`src/rtl/uart_rx_frame_if.sv`:
```
// Handshake/bus bundle between the UART start detector, the frame receiver and the byte consumer.
// master drives line/tick/ready; slave (the receiver) returns the byte and status.
interface uart_rx_frame_if #(
  parameter int DATA_BITS = 8
);
  logic                 sample_tick;
  logic                 start_det;
  logic                 rx;
  logic                 data_ready;
  logic [DATA_BITS-1:0] data;
  logic                 data_valid;
  logic                 frame_err;
  logic                 parity_err;
  logic                 overrun;
  logic                 busy;

  modport master (
    output sample_tick, start_det, rx, data_ready,
    input  data, data_valid, frame_err, parity_err, overrun, busy
  );

  modport slave (
    input  sample_tick, start_det, rx, data_ready,
    output data, data_valid, frame_err, parity_err, overrun, busy
  );
endinterface

```
`src/rtl/uart_rx_frame.sv`:
```
// UART receive framer: samples data/stop bits at bit centres after start_det and presents the byte via valid/ready.
// Optional parity bit enabled by defining UART_RX_PARITY_EN.
module uart_rx_frame #(
  parameter int SAMPLE_RATE = 16,
  parameter int DATA_BITS   = 8,
  parameter int PARITY_ODD  = 0
) (
  input logic            i_clk,
  input logic            i_rst_n,
  uart_rx_frame_if.slave bus
);
  localparam int TW = $clog2(SAMPLE_RATE);
  localparam int BW = $clog2(DATA_BITS + 1);
  localparam logic [TW-1:0] TICK_LAST = TW'(SAMPLE_RATE - 1);
  localparam logic [BW-1:0] BIT_LAST  = BW'(DATA_BITS - 1);

  if (SAMPLE_RATE < 4 || DATA_BITS < 5 || DATA_BITS > 9 || PARITY_ODD < 0 || PARITY_ODD > 1) begin : g_param_err
    $error("uart_rx_frame: illegal parameter value");
  end

  typedef enum logic [1:0] {
    S_IDLE   = 2'd0,
    S_DATA   = 2'd1,
`ifdef UART_RX_PARITY_EN
    S_PARITY = 2'd2,
`endif
    S_STOP   = 2'd3
  } state_t;

  state_t               r_state;
  logic [TW-1:0]        r_tick_cnt;
  logic [BW-1:0]        r_bit_cnt;
  logic [DATA_BITS-1:0] r_shift;
  logic [DATA_BITS-1:0] r_data;
  logic                 r_data_valid;
  logic                 r_frame_err;
  logic                 r_overrun;
  logic                 r_busy;
`ifdef UART_RX_PARITY_EN
  logic                 r_par_pend;
  logic                 r_parity_err;
`endif

  logic w_sample;
  logic w_accept;
  logic w_load;

  assign w_sample = bus.sample_tick && (r_tick_cnt == TICK_LAST);
  assign w_accept = r_data_valid && bus.data_ready;
  // A finished frame may replace the held byte only if it is gone or leaving this very edge.
  assign w_load   = !r_data_valid || bus.data_ready;

  // Frame sequencing, bit sampling and output holding registers.
  always_ff @(posedge i_clk or negedge i_rst_n) begin
    if (!i_rst_n) begin
      r_state      <= S_IDLE;
      r_tick_cnt   <= '0;
      r_bit_cnt    <= '0;
      r_shift      <= '0;
      r_data       <= '0;
      r_data_valid <= 1'b0;
      r_frame_err  <= 1'b0;
      r_overrun    <= 1'b0;
      r_busy       <= 1'b0;
`ifdef UART_RX_PARITY_EN
      r_par_pend   <= 1'b0;
      r_parity_err <= 1'b0;
`endif
    end else begin
      if (w_accept) begin
        r_data_valid <= 1'b0;
        r_overrun    <= 1'b0;
      end
      if (bus.sample_tick && (r_state != S_IDLE)) begin
        r_tick_cnt <= (r_tick_cnt == TICK_LAST) ? '0 : r_tick_cnt + TW'(1);
      end
      case (r_state)
        S_IDLE: begin
          if (bus.start_det) begin
            r_state    <= S_DATA;
            r_tick_cnt <= '0;
            r_bit_cnt  <= '0;
            r_busy     <= 1'b1;
`ifdef UART_RX_PARITY_EN
            r_par_pend <= 1'b0;
`endif
          end
        end
        S_DATA: begin
          if (w_sample) begin
            r_shift <= {bus.rx, r_shift[DATA_BITS-1:1]};
            if (r_bit_cnt == BIT_LAST) begin
`ifdef UART_RX_PARITY_EN
              r_state <= S_PARITY;
`else
              r_state <= S_STOP;
`endif
            end else begin
              r_bit_cnt <= r_bit_cnt + BW'(1);
            end
          end
        end
`ifdef UART_RX_PARITY_EN
        S_PARITY: begin
          if (w_sample) begin
            r_par_pend <= bus.rx != ((^r_shift) ^ (PARITY_ODD != 0));
            r_state    <= S_STOP;
          end
        end
`endif
        S_STOP: begin
          if (w_sample) begin
            r_state <= S_IDLE;
            r_busy  <= 1'b0;
            if (w_load) begin
              r_data       <= r_shift;
              r_frame_err  <= ~bus.rx;
              r_data_valid <= 1'b1;
`ifdef UART_RX_PARITY_EN
              r_parity_err <= r_par_pend;
`endif
            end else begin
              r_overrun <= 1'b1;
            end
          end
        end
        default: begin
          r_state <= S_IDLE;
          r_busy  <= 1'b0;
        end
      endcase
    end
  end

  assign bus.data       = r_data;
  assign bus.data_valid = r_data_valid;
  assign bus.frame_err  = r_frame_err;
  assign bus.overrun    = r_overrun;
  assign bus.busy       = r_busy;
`ifdef UART_RX_PARITY_EN
  assign bus.parity_err = r_parity_err;
`else
  assign bus.parity_err = 1'b0;
`endif
endmodule

```
`src/flat_wrapper.sv`:
```
// flat-port wrapper written by rule: the top's interface ports become plain ports
module uart_rx_frame_flat 
#(
  parameter int SAMPLE_RATE = 16,
  parameter int DATA_BITS   = 8,
  parameter int PARITY_ODD  = 0
)
  (i_clk, i_rst_n, bus_sample_tick, bus_start_det, bus_rx, bus_data_ready, bus_data, bus_data_valid, bus_frame_err, bus_parity_err, bus_overrun, bus_busy);
  uart_rx_frame_if #(.DATA_BITS(DATA_BITS)) bus_i ();
  input logic i_clk;
  input logic i_rst_n;
  input wire logic [$bits(bus_i.sample_tick)-1:0] bus_sample_tick;
  input wire logic [$bits(bus_i.start_det)-1:0] bus_start_det;
  input wire logic [$bits(bus_i.rx)-1:0] bus_rx;
  input wire logic [$bits(bus_i.data_ready)-1:0] bus_data_ready;
  output wire logic [$bits(bus_i.data)-1:0] bus_data;
  output wire logic [$bits(bus_i.data_valid)-1:0] bus_data_valid;
  output wire logic [$bits(bus_i.frame_err)-1:0] bus_frame_err;
  output wire logic [$bits(bus_i.parity_err)-1:0] bus_parity_err;
  output wire logic [$bits(bus_i.overrun)-1:0] bus_overrun;
  output wire logic [$bits(bus_i.busy)-1:0] bus_busy;
  assign bus_i.sample_tick = bus_sample_tick;
  assign bus_i.start_det = bus_start_det;
  assign bus_i.rx = bus_rx;
  assign bus_i.data_ready = bus_data_ready;
  assign bus_data = bus_i.data;
  assign bus_data_valid = bus_i.data_valid;
  assign bus_frame_err = bus_i.frame_err;
  assign bus_parity_err = bus_i.parity_err;
  assign bus_overrun = bus_i.overrun;
  assign bus_busy = bus_i.busy;
  uart_rx_frame #(.SAMPLE_RATE(SAMPLE_RATE), .DATA_BITS(DATA_BITS), .PARITY_ODD(PARITY_ODD)) u_core (.i_clk(i_clk), .i_rst_n(i_rst_n), .bus(bus_i));
endmodule
```
`config.mk`:
```
export PLATFORM = asap7
export DESIGN_NAME = uart_rx_frame_flat
export DESIGN_NICKNAME = d
export VERILOG_FILES = /design/src/rtl/uart_rx_frame_if.sv /design/src/rtl/uart_rx_frame.sv /design/src/flat_wrapper.sv
export SDC_FILE = /design/constraint.sdc
export NUM_CORES = 1
export LEC_CHECK = 0
export BUFFER_PORTS_ARGS = -buffer_cell BUFx4_ASAP7_75t_R
export CORE_MARGIN = 1
export CORE_UTILIZATION = 52
export CORNER = TC
export CTS_CLUSTER_DIAMETER = 20
export CTS_CLUSTER_SIZE = 8
export DETAILED_ROUTE_END_ITERATION = 8
export HOLD_SLACK_MARGIN = 12.0
export PLACE_DENSITY = 0.76
export SETUP_SLACK_MARGIN = 10.0
export SLEW_MARGIN = 20
export SYNTH_ARGS = -nofsm -noshare
export SYNTH_HDL_FRONTEND = slang
export SYNTH_SLANG_ARGS = --single-unit
```
`constraint.sdc`:
```
# times in ps, capacitances in fF
create_clock -name i_clk -period 260 [get_ports i_clk]
set_clock_uncertainty 10 [all_clocks]
set_input_delay 13 -clock i_clk [delete_from_list [all_inputs] [get_ports i_clk]]
set_output_delay 13 -clock i_clk [all_outputs]
set_load 3 [all_outputs]
```
# Yosys cells after proc, flatten, opt, wreduce, memory -nomap -nowiden

Cells that the tools add are included.

Bitwise gates (word level): 2
Equality and inequality tests: 9
Add/sub/neg operators: 2
Reductions and logical operators: 13
Mux-type cells: 24

Operators with widths:

| cell                                                                     | number |
|---|---|
| 4-bit 2-to-1 mux                                                         | 7 |
| 1-bit 2-to-1 mux                                                         | 10 |
| 4-bit by 1-bit adder with 4-bit output (second input constant)           | 2 |
| 2-bit 2-to-1 mux                                                         | 4 |
| 4-bit one-hot mux with 2 select lines                                    | 1 |
| 4-bit AND reduction                                                      | 2 |
| 2-bit by 1-bit inequality test with 1-bit output (second input constant) | 3 |
| 2-bit one-hot mux with 3 select lines                                    | 1 |
| 3-bit AND reduction                                                      | 2 |
| 4-bit by 3-bit equality test with 1-bit output (second input constant)   | 1 |
| 4-bit equality test (second input constant)                              | 1 |
| 2-bit inequality test (second input constant)                            | 2 |
| 2-bit nonzero test                                                       | 2 |
| 1-bit logical AND                                                        | 3 |
| 1-bit one-hot mux with 3 select lines                                    | 1 |
| 2-bit by 1-bit equality test with 1-bit output (second input constant)   | 1 |
| 2-bit equality test (second input constant)                              | 1 |
| 2-bit logical NOT                                                        | 1 |
| 1-bit NOT                                                                | 2 |
| 2-bit AND reduction                                                      | 1 |
| 1-bit logical NOT                                                        | 1 |
| 1-bit logical OR                                                         | 1 |

Logic and storage cells: 59
Bits of input ports: 6
Output and inout bits: 13
Register bits: 30

# Longest topological paths before layout

Gate-level depths: netlist of run 1.

Depth in word-level cells: 5
Gate-level depth with buffers: 7
Depth with buffers taken out: 4

# Least setup slack after synthesis of run 1

Ideal clock, no wire load.

Path kind: register to register
Start: register u_core.r_state[0]
End: register u_core.r_tick_cnt[3]
Path buffers: 0
Period minus slack after synthesis: 251.3 ps
Library setup time: 18.8 ps
Arrival: 222.6 ps
Stages on the path, launching flop included: 5
Required time: 231.2 ps
Setup slack: 8.7 ps
Cell sequence: DFFASRHQNx1 AND2x2 OR5x1 XOR2x2 AND2x2

Cells in the longest elaborated chain, start to end: 5
Elaborated cells between the ends (all ways): 6
Classes of those cells: mux: 3; reduce/logical: 3

Ends and longest elaborated chain:

| what                   | RTL line            | RTL |
|---|---|---|
| start, declared        | uart_rx_frame.sv:30 | `state_t r_state;` |
| start signal, assigned | uart_rx_frame.sv:56 | `r_state <= S_IDLE;` |
| start signal, assigned | uart_rx_frame.sv:80 | `r_state <= S_DATA;` |
| start signal, assigned | uart_rx_frame.sv:96 | `r_state <= S_STOP;` |
| 2-bit nonzero test     | uart_rx_frame.sv:74 | `if (bus.sample_tick && (r_state != S_IDLE)) begin` |
| 1-bit logical AND      | uart_rx_frame.sv:74 |  |
| 4-bit 2-to-1 mux       | uart_rx_frame.sv:74 |  |
| 4-bit 2-to-1 mux       | uart_rx_frame.sv:79 | `if (bus.start_det) begin` |
| 4-bit 2-to-1 mux (*)   | uart_rx_frame.sv:77 | `case (r_state)` |
| end signal, assigned   | uart_rx_frame.sv:75 | `r_tick_cnt <= (r_tick_cnt == TICK_LAST) ? '0 : r_tick_cnt + TW'(1);` |
| end, declared          | uart_rx_frame.sv:31 | `logic [TW-1:0] r_tick_cnt;` |

Every way passes the cells marked *; elsewhere a longest branch is shown, timed or not.
A chain may end at the register's enable or synchronous reset.

# Final worst setup path of run 1

Start: register u_core.r_tick_cnt[2]
End: register u_core.r_bit_cnt[2]

Cells in the longest elaborated chain, start to end: 4

Ends and longest elaborated chain:

| what                                                       | RTL line            | RTL |
|---|---|---|
| 4-bit equality test                                        | uart_rx_frame.sv:48 | `assign w_sample = bus.sample_tick && (r_tick_cnt == TICK_LAST);` |
| 1-bit logical AND                                          | uart_rx_frame.sv:48 |  |
| 2-bit by 1-bit inequality test with 1-bit output (no line) | --                  |  |
| 4-bit AND reduction (no line)                              | --                  |  |
| end signal, assigned                                       | uart_rx_frame.sv:99 | `r_bit_cnt <= r_bit_cnt + BW'(1);` |
| end, declared                                              | uart_rx_frame.sv:32 | `logic [BW-1:0] r_bit_cnt;` |

Every way passes these cells.

==> metrics list, run 1 <==
- For the pin with the worst max-slew slack, the measured transition is 128.6 ps.
- At the later pin of the worst-skew pair, clock insertion delay measures 50 ps.
- Number of maximum-capacitance constraint violations: 0
- Number of buffers inserted during clock tree synthesis: 5
* Total vias in the final route: 1540
- The routed design has 370 um of wire.
* Wire length on M3: 191 um
* Clk buf depth: 2
- Sinks on the clock net: 30
- CP max-delay cell: DFFASRHQNx1
- Global routing used 6.517% of the available tracks across all layers.
- Result of the run: complete, no violations
- Register clock-pin slew on the reported worst setup and hold paths: 28 ps
- The analysis attributes to cell leakage a power of 23.22 nW.
- For this design the ratio of total power to cell area is 13460 nW/um2.
* Via count of the first global-routing pass: 1381
* Post-route cell area: 28.47 um2
- Residual antenna-violating net count after detailed routing: 0
- Port-buffer cells: 17
* RSZ-0062 raised after global routing: no
* Number of hold-slack violations in the final timing report: 0
* Number of top-level pins: 19
- Initial DRC count: 25
* Pre-Repair DR Iteration Count: 4
* Critical register-to-register path endpoint: u_core.r_bit_cnt[2]
- Averaged over all synthesized cells, the footprint is 0.1542 um2.
- The core region is 42.34 um2.
* # diodes: 0
- Once the floorplan was initialized, standard cells occupied 53.55% of the core.
- Required time worst endpoint: 293 ps
- Post-DP Area: 26.67 um2
- After detailed routing, the average wire length per cell comes to 1.418 um.
- The number of cells on the worst reg-to-reg path is 4.
* Predominant post-synthesis flop cell: DFFASRHQNx1
- The count of pins over their slew limit came to 0.
- At the end of routability-driven placement, the weighted congestion stood at 0.4949.
- For this run, the number of Yosys warnings is 1.
- Power comes to 0.3833 mW.
- Capture point of the critical path: u_core.r_bit_cnt[2]
- Placement row count: 24
- Leftover overflow at the end of global routing: 0
* CP cell instances: OR5x1 -> BUFx3 -> OA31x2 -> OR3x2
- Post-synthesis instance area: 22.67 um2
- In this run the worst setup path begins at u_core.r_tick_cnt[2].
- M2 Wirelength: 139 um
* Maximum frequency from static timing analysis: 4.048 GHz
- Measured along the x axis, the die boundary spans 8.603 um.
* Number of vias per cell after detailed routing: 5.900
- For flop-to-flop paths, the worst setup slack is 13 ps.
- The startpoint identified for the worst register-to-register timing path is u_core.r_tick_cnt[2].
- In the layout the commonest cells are DFFASRHQNx1 (30), TIEHIx1 (30), INVx1 (19).
- The post-route netlist has 36.15% of its cells at a drive strength greater than 1.
- Counting flops and latches in the post-synthesis netlist gives 30.
- Die span in y: 8.603 um
- Entering global routing, the biggest net connects 31 pins.
- The H-tree was split into 2 levels.
- The worst setup path is launched from a flip-flop.
* Final period demand of the worst path: 247.0 ps
- Global-route wire length before repair: 629 um
- Amount of wire on M4 after detailed routing: 30 um
- At the worst endpoint, the arrival time is 280 ps.
- Headroom to the max-slew limit came out at 59.80%.
* Slowest cell delay on critical path: 88 ps
- Die outline area: 74.01 um2
* Post-detailed-placement half-perimeter wirelength: 271.7 um
- Share of the clock period used by the worst path: 95.01%
- The tree is rooted in a BUFx2.
* Nets: 219
- Post-synth cell types: 34
* Maximum resistive drop on vdd: 0.002478 V
- Share of the yosys chip area belonging to registers: 50.16%
- Setup violations remaining at the end of the flow were counted as 0.
* Setup total negative slack: 0 ps
* Worst hold margin: 13.74 ps
- TritonCTS clock tree: built
- Cell count after synthesis: 147
- Area added between synthesis and finish: 25.59%
* Kind of capture point of the worst setup path: flip-flop
* Critical path type: flip-flop to flip-flop
* Critical path fanouts, max: 4
- After synthesis, the share of flip-flops with an asynchronous set or reset is 100.0%.
* Remaining design rule violation count: 0
- Worst min-delay path category: input port to flip-flop
-- layout make-up --
type,count,area [um2]
Fill cell,228,13.87
Sequential cell,30,11.37
Multi-Input combinational cell,87,9.258
Timing Repair Buffer,37,3.353
Tap cell,48,1.400
Tie cell,31,1.356
Inverter,21,0.9623
Clock buffer,7,0.7727
-- where the power goes --
part | internal (mW) | switching [mW] | total, mW
registers | 0.144 | 0.0330 | 0.177
logic | 0.0601 | 0.0500 | 0.110
clock network | 0.0516 | 0.0450 | 0.0967
total | 0.255 | 0.128 | 0.383
-- Yosys cell counts (2+ instances only) --
master	count	share of area [%]
DFFASRHQNx1	30	50
INVx1	19	3.7
OA21x2	14	6.3
AND3x1	13	5.0
NAND2x1	13	5.0
AOI21x1	8	4.1
AO21x1	6	2.3
NOR2x1	5	1.9
BUFx6f	4	2.6
AND2x2	3	1.2
OA211x2	3	1.5
AND5x1	2	1.0
BUFx2	2	0.64
OA31x2	2	1.9
OR2x2	2	0.77
OR3x1	2	0.77
OR5x1	2	1.0
-- worst max-delay path, delay by kind of cell (launching register included) --
family,cells,cell delay [ps]
AND/OR/NAND/NOR,2,90
AO/OA/AOI/OAI,1,24
buffers and inverters,1,26
flip-flops,1,88
-- cells by family after synthesis --
kind of cell / Yosys count / share of synthesized area (%)
simple gates: 48 / 20.64
compound gates: 38 / 19.49
flops: 30 / 50.16
buf+inv: 28 / 8.617
other cells: 2 / 0.3859
xor+xnor: 1 / 0.7074
-- how the worst min path moves through the flow --
stage                        start                    to  slack, ps  cells past startpoint
detailed placement         i_rst_n  u_core.bus.frame_err         20                      1
global placement           i_rst_n    u_core.bus.overrun         19                      1
global route        bus_data_ready    u_core.bus.overrun         14                      5
finish              bus_data_ready    u_core.bus.overrun         14                      5
floorplan                  i_rst_n       u_core.bus.busy        -18                      0
CTS                 bus_data_ready    u_core.bus.overrun         13                      5
-- flip-flops by register name, summed over array words and instances (netlist names) --
name / cells
u_core.bus.data: 8
u_core.r_shift: 8
u_core.r_bit_cnt: 4
u_core.r_tick_cnt: 4
u_core.r_state: 2
u_core.bus.busy: 1
u_core.bus.data_valid: 1
u_core.bus.frame_err: 1
u_core.bus.overrun: 1
-- routing by layer --
metal / share of wire, % / vias up / track usage [%]
M7: 0 / - / 0
M6: 0 / 0 / 0
M5: 2.7 / 0 / 2.011
M4: 8.1 / 16 / 2.578
M3: 52 / 90 / 12.83
M2: 38 / 845 / 14.34
M1: - / 589 / -
-- through the flow --
stage	instances	util (%)	setup slack, ps
finish	261	67.25	12.96
global route	261	67.25	10.44
detailed placement	240	62.98	20.46
global placement	240	62.98	22.73
CTS	260	67.05	14.71
floorplan	176	-	10.85
-- repair_timing --
action | CTS | global route
setup endpoints to repair | 0 | 1
resized for setup | 0 | 0
hold buffers | 13 | 0
endpoints found under the hold margin | 39 | 0
setup buffers | 0 | 1
(Power assumes the default switching activity.)
==> inputs of run 2 (changes only) <==
- CORE_UTILIZATION: 52 -> 30
- PLACE_DENSITY: 0.76 -> default
==> run 2 against run 1 <==
  * First-iteration DRC count grew 44%
  * Worst hold slack gained 6.8 ps
  * Non-clock buffer count grew 3
  * Sequential share of layout area shrank 0.84 points
==> metrics list, run 2 (synthesized netlist as in run 1, its figures left out) <==
* Filler cell count: 363 (+59%)
- Post-DP Area: 27.22 um2 (+2.1%)
* Residual antenna-violating net count after detailed routing: 0 (unchanged)
* Clk buf depth: 2 (unchanged)
- The worst hold path depth is 5 (unchanged).
* Worst reg2reg path depth: 4 (unchanged)
- The arrival time reported for the critical path endpoint came to 268 ps (-12 ps).
* Final period demand of the worst path: 243.3 ps (-3.749 ps)
* Post-detailed-placement half-perimeter wirelength: 258.4 um (-4.9%)
- The number of H-tree branching levels came to 2 (unchanged).
- The global route total overflow was 0 (unchanged).
- The peak supply drop is 0.002343 V (-5.5%).
- The fraction of the cycle the final worst path needs came to 93.57% (-1.4 points).
- R2r setup slk: 17 ps (+4 ps)
- The via count of the first global-routing pass came to 1361 (-1.4%).
* Post-route non-filler standard cell count: 279 (+6.9%)
* Number of buffer and inverter stages on the critical path: 0 (-1)
* Number of vias per cell after detailed routing: 5.552 (-5.9%)
- The clock-pin transition on the worst setup and hold timing paths came to 31 ps (+3 ps).
* Port-buffer cells: 17 (unchanged)
- The slowest stage of the critical path belongs to the cell DFFASRHQNx1.
- Die outline area: 114.3 um2 (+54%)
- The wire length per cell after detailed routing is 1.348 um (-4.9%).
- The leakage dissipation came to 23.44 nW (+0.95%).
* Most Frequent Cell on Critical Path: AND2x2
* Setup total negative slack: 0 ps (unchanged)
- The routability congestion estimate was 0.5260 (+6.3%).
- The number of I/O pins was 19 (unchanged).
* Total vias in the final route: 1549 (+0.58%)
- The standard-cell row count was 31 (+29%).
- Result of the run: complete, no violations
- The sum of internal, switching and leakage power is 0.3710 mW (-3.2%).
- Area added between synthesis and finish: 28.30%
- Initial Utilization: 31.35% (-22 points)
- Number of cells on the critical path: 4 (unchanged)
- The signal on the critical path passes through AND2x2 -> OR5x1 -> XOR2x2 -> AND2x2.
* Core Region: 72.32 um2 (+71%)
- Maximum frequency from static timing analysis: 4.110 GHz (+1.5%)
- Initial DRC count: 36 (+44%)
- Leading cell types in the layout, fill and taps excluded: DFFASRHQNx1 (30), TIEHIx1 (30), BUFx2 (20)
* Least setup slack across all paths after layout: 16.71 ps (+3.749 ps)
- Max_slew headroom: 58.34% (-1.5 points)
- The die height is 10.69 um (+24%).
- Required time worst endpoint: 285 ps (-8 ps)
* Count of pins over their slew limit: 0 (unchanged)
- The number of clock buffers inserted by TritonCTS is 5 (unchanged).
- Post-route cell area: 29.09 um2 (+2.2%)
* Critical path fanouts, max: 4 (unchanged)
* RSZ-0062 raised after global routing: no
- The final count of negative-setup-slack endpoints came to 0 (unchanged).
- Slowest cell delay on critical path: 79 ps (-10 ps)
- The length of the first detailed-routing pass in iterations was 3 (-1).
* Share of final-layout standard cells stronger than drive strength 1: 37.33% (+1.2 points)
* Sequential standard cell area: 11.37 um2 (unchanged)
- Multi-input gate area: 9.258 um2 (unchanged)
- Overall Global Routing Usage: 4.397% (-2.1 points)
* Die X: 10.69 um (+24%)
* TritonCTS clock tree: built
- STA classifies the critical path startpoint as a flip-flop.
- The worst setup path is captured at a flip-flop.
- The worst hold path belongs to the class input port to flip-flop.
* Remaining design rule violation count: 0 (unchanged)
* # diodes: 0 (unchanged)
* Worst hold margin: 20.55 ps (+6.807 ps)
* Number of placed cells counting well taps: 255 (+6.3%)
* Total detailed-routing wirelength: 376 um (+1.6%)
- Sinks on the clock net: 30 (unchanged)
- The post-place setup slack is 21.12 ps (+0.6578 ps).
- The largest net degree at the start of global routing is 31 (unchanged).
- Measured slew at the worst slew-check pin: 133.3 ps (+4.685 ps)
- The total power per unit cell area came to 12750 nW/um2 (-5.3%).
- Nets: 222 (+1.4%)
* Root cell of the clock tree: BUFx2
* Cell type group with the largest total delay on the critical path: simple AND/OR/NAND/NOR gates
- Final core utilization: 40.22% (-27 points)
- The final hold violation count came to 0 (unchanged).
- Number of maximum-capacitance constraint violations: 0 (unchanged)
* Critical path type: flip-flop to flip-flop
* Global-route wire length before repair: 639 um (+1.6%)
* Clock insertion delay at the later pin of the skew report: 51 ps (about the same)
-- run 2: cell types whose count changed in the layout (fill, tap and decap cells not counted) --
cell / delta
BUFx8: +1
INVx3: +2
BUFx10: -2
BUFx6f: +1
BUFx2: +2
-- run 2: area by class of cell --
cell class,count,share of cell area (%)
sequential,30,39.10
timing repair buffer,40,12.53
clock inverter,2,0.5013
multi-input combinational,87,31.83
inverter,21,3.308
tie,31,4.662
clock buffer,6,1.855
tap,62,6.216
-- run 2: metal layers --
metal	GRT usage [%]	vias to the layer above	wire length (um)
M2	10.33	882	159
M5	1.463	0	10
M7	0	-	0
M3	7.877	54	174
M6	0	0	0
M4	1.983	17	31
M1	-	596	-
-- run 2: worst paths after layout --
| check | start | end |
|---|---|---|
| worst min register to register | u_core.bus.overrun | u_core.bus.overrun |
| max in group asynchronous | i_rst_n | u_core.r_tick_cnt[2] |
| worst max-delay path | u_core.r_state[0] | u_core.r_tick_cnt[3] |
| worst max register to register | u_core.r_state[0] | u_core.r_tick_cnt[3] |
| min in group asynchronous | i_rst_n | u_core.bus.data[1] |
| worst min-delay path | bus_sample_tick | u_core.r_tick_cnt[0] |
-- run 2: report_power, final --
part           switching (mW)  total, mW  internal [mW]
sequential             0.0309      0.174          0.143
clock                  0.0512     0.0868         0.0355
combinational          0.0493      0.110         0.0606
total                   0.131      0.371          0.239
-- run 2: worst register-to-register path, delay by kind of cell (launching register included) --
family / cells / stage delay (ps)
xor gates and xnor gates: 1 / 36
DFF: 1 / 79
and+or+nand+nor: 3 / 103
-- run 2: what timing repair did --
item                                    CTS  global route
hold endpoints to repair                 40             1
setup buffers                             0             1
hold buffers                             14             1
endpoints found under the setup margin    0             1
resized for setup                         0             0
==> inputs of run 3 (changes only) <==
- RECOVER_POWER: default -> 100
==> run 3 against run 2 <==
  * Register-to-register slack worse by 2 ps
  * Critical endpoint is now u_core.r_bit_cnt[0]
  * Count of clock-buffer cells in the layout stayed put
  * Clock power barely moved
  * Via count decreased by 0.13%
  * Cell count unchanged
  * Sequential share of layout area up 0.059 points
  * Design area fell by 0.15%
  * Total power is 0.17% lower
  * Global-route usage did not move
  * Worst hold slack got worse by 0.084 ps
  * Sequential power about the same
  * Worst setup slack lost 1.9 ps
==> metrics list, run 3 (synthesized netlist as in run 1, its figures left out) <==
- TritonCTS clock tree: built
* Final period demand of the worst path: 245.2 ps (+1.910 ps)
- The number of clock sinks came to 30 (unchanged).
* Switching power share of the total: 35.49% (+0.060 points)
- Die span in y: 10.69 um (unchanged)
- Result of the run: complete, no violations
- The total M4 wirelength after detailed routing came to 33 um (+6.5%).
- Net Sw Power: 0.1314 mW (unchanged)
- Maximum frequency from static timing analysis: 4.078 GHz (-0.78%)
* Average detailed-routed wire length per instance: 1.344 um (-0.27%)
- The number of I/O pins came to 19 (unchanged).
* Clock insertion delay at the later pin of the skew report: 51 ps (about the same)
- The via count of the first global-routing pass came to 1361 (unchanged).
- The initial core utilization came to 31.35% (unchanged).
* Power density normalized to cell area: 12750 nW/um2 (about the same)
- Root cell of the clock tree: BUFx2
- Number of vias per cell after detailed routing: 5.545 (-0.13%)
- Total detailed-routing wirelength: 375 um (-0.27%)
* Number of levels the H-tree was split into: 2 (unchanged)
* Core Region: 72.32 um2 (unchanged)
* Worst hold margin: 20.47 ps (-0.08430 ps)
- RSZ-0062 raised after global routing: no
- The clock-pin transition on the worst setup and hold timing paths came to 32 ps (about the same).
- The sum of internal, switching and leakage power is 0.3703 mW (-0.17%).
* Clk buf depth: 2 (unchanged)
* Remaining design rule violation count: 0 (unchanged)
* Post-DP Area: 27.22 um2 (unchanged)
- The part of the power in combinational logic is 29.5% (about the same).
- The largest net degree at the start of global routing was 31 (unchanged).
* Area added between synthesis and finish: 28.10%
* Total vias in the final route: 1547 (-0.13%)
- The proportion of layout cells with a drive suffix above 1 came to 37.33% (unchanged).
* Static Leak: 23.25 nW (-0.83%)
* Total of endpoints with negative setup slack in the final report: 0 (unchanged)
* Worst min-delay path category: input port to async pin
* Post_cts resized: 0 (unchanged)
- The required time at the worst-slack endpoint was 285 ps (about the same).
- Residual antenna-violating net count after detailed routing: 0 (unchanged)
* Die outline area: 114.3 um2 (unchanged)
- Maximum resistive drop on vdd: 0.002340 V (-0.12%)
- The first-pass GRT wire length is 639 um (unchanged).
- The amount of wire on M3 after detailed routing was 173 um (-0.57%).
- Kind of capture point of the worst setup path: flip-flop
- Max_slew headroom: 58.68% (+0.34 points)
* Post-detailed-placement half-perimeter wirelength: 258.4 um (unchanged)
* Setup total negative slack: 0 ps (unchanged)
* Sequential share of power: 47.0% (about the same)
- P_int: 0.2389 mW (-0.26%)
- The final hold violation count was 0 (unchanged).
- Number of buffers inserted during clock tree synthesis: 5 (unchanged)
- Placement row count: 31 (unchanged)
* Critical path fanouts, max: 11 (+7)
* Share of the clock period used by the worst path: 94.31% (+0.73 points)
- Leftover overflow at the end of global routing: 0 (unchanged)
- The worst setup path is launched from a flip-flop.
* Overall Global Routing Usage: 4.397% (unchanged)
- M2 Wirelength: 158 um (-0.63%)
* Die X: 10.69 um (unchanged)
- # diodes: 0 (unchanged)
- Pre-Repair DR Iteration Count: 3 (unchanged)
- Initial DRC count: 40 (+11%)
- The number of nets in the final layout came to 222 (unchanged).
- Measured slew at the worst slew-check pin: 132.2 ps (-1.087 ps)
- Port-buffer cells: 17 (unchanged)
* Clock group share of total power: 23.5% (about the same)
- Routability cong.: 0.5260 (unchanged)
* Critical path type: flip-flop to flip-flop
- The count of maximum capacitance violations is 0 (unchanged).
- In the layout the commonest cells are DFFASRHQNx1 (30), TIEHIx1 (30), BUFx2 (23).
- The arrival time reported for the critical path endpoint was 270 ps (+2 ps).
- Post-route cell area: 29.04 um2 (-0.15%)
* Count of pins over their slew limit: 0 (unchanged)
[run 3: changes by cell type in the layout (fill, tap and decap cells not counted)]
cell | previous run | this run
BUFx2 | 20 | 23
BUFx3 | 6 | 3
[run 3: repair_timing]
item                       4_1_cts  5_1_grt
setup buffers                    0        1
setup endpoints to repair        0        1
hold buffers                    14        1
hold endpoints to repair        40        1
[run 3: worst paths after layout]
kind / from / endpoint / slack, ps / cells past startpoint
min: i_rst_n / u_core.bus.data[1] / 20 / 4
max reg2reg: u_core.r_state[1] / u_core.r_bit_cnt[0] / 15 / 4
min reg2reg: u_core.bus.overrun / u_core.bus.overrun / 48 / 1
min in group i_clk: bus_sample_tick / u_core.r_tick_cnt[0] / 21 / 5
max: u_core.r_state[1] / u_core.r_bit_cnt[0] / 15 / 4
max in group asynchronous: i_rst_n / u_core.bus.frame_err / 187 / 4
[run 3: critical path, cell delays in order, from the launching register on]
cell         delay (ps)
DFFASRHQNx1          72
BUFx2                43
AND2x4               36
NAND2x2              30
OA211x2              36
[run 3: layout make-up]
| type | count | area (um2) |
|---|---|---|
| well taps | 62 | 1.808 |
| clock inverters | 2 | 0.1458 |
| repair buffers | 40 | 3.601 |
| fillers | 364 | 43.27 |
| tie cells | 31 | 1.356 |
| clock buffers | 6 | 0.5395 |
| inverters | 21 | 0.9623 |
| multi-input cells | 87 | 9.258 |
| flip-flops and latches | 30 | 11.37 |
[run 3: power by group through the flow]
stage	Clock, mW	Sequential (mW)	Combinational, mW
after global placement	0	0.178	0.106
final	0.0869	0.174	0.109
after floorplan	0	0.173	0.0941
after CTS	0.0889	0.174	0.110
after detailed placement	0	0.178	0.107
after global routing	0.0927	0.176	0.115
[run 3: metrics by stage]
stage | worst slack [ps] | std cells | utilization [%]
CTS | 13.78 | 277 | 40.00
finish | 14.80 | 279 | 40.16
global placement | 24.74 | 255 | 37.64
floorplan | 10.85 | 176 | -
detailed placement | 21.12 | 255 | 37.64
global route | 8.488 | 279 | 40.16
[run 3: metal layers]
metal / GRT usage (%) / part of all wire [%] / vias up
M7: 0 / 0 / -
M6: 0 / 0 / 0
M5: 1.463 / 2.7 / 0
M4: 1.983 / 8.8 / 17
M3: 7.877 / 46 / 59
M2: 10.33 / 42 / 875
M1: - / - / 596
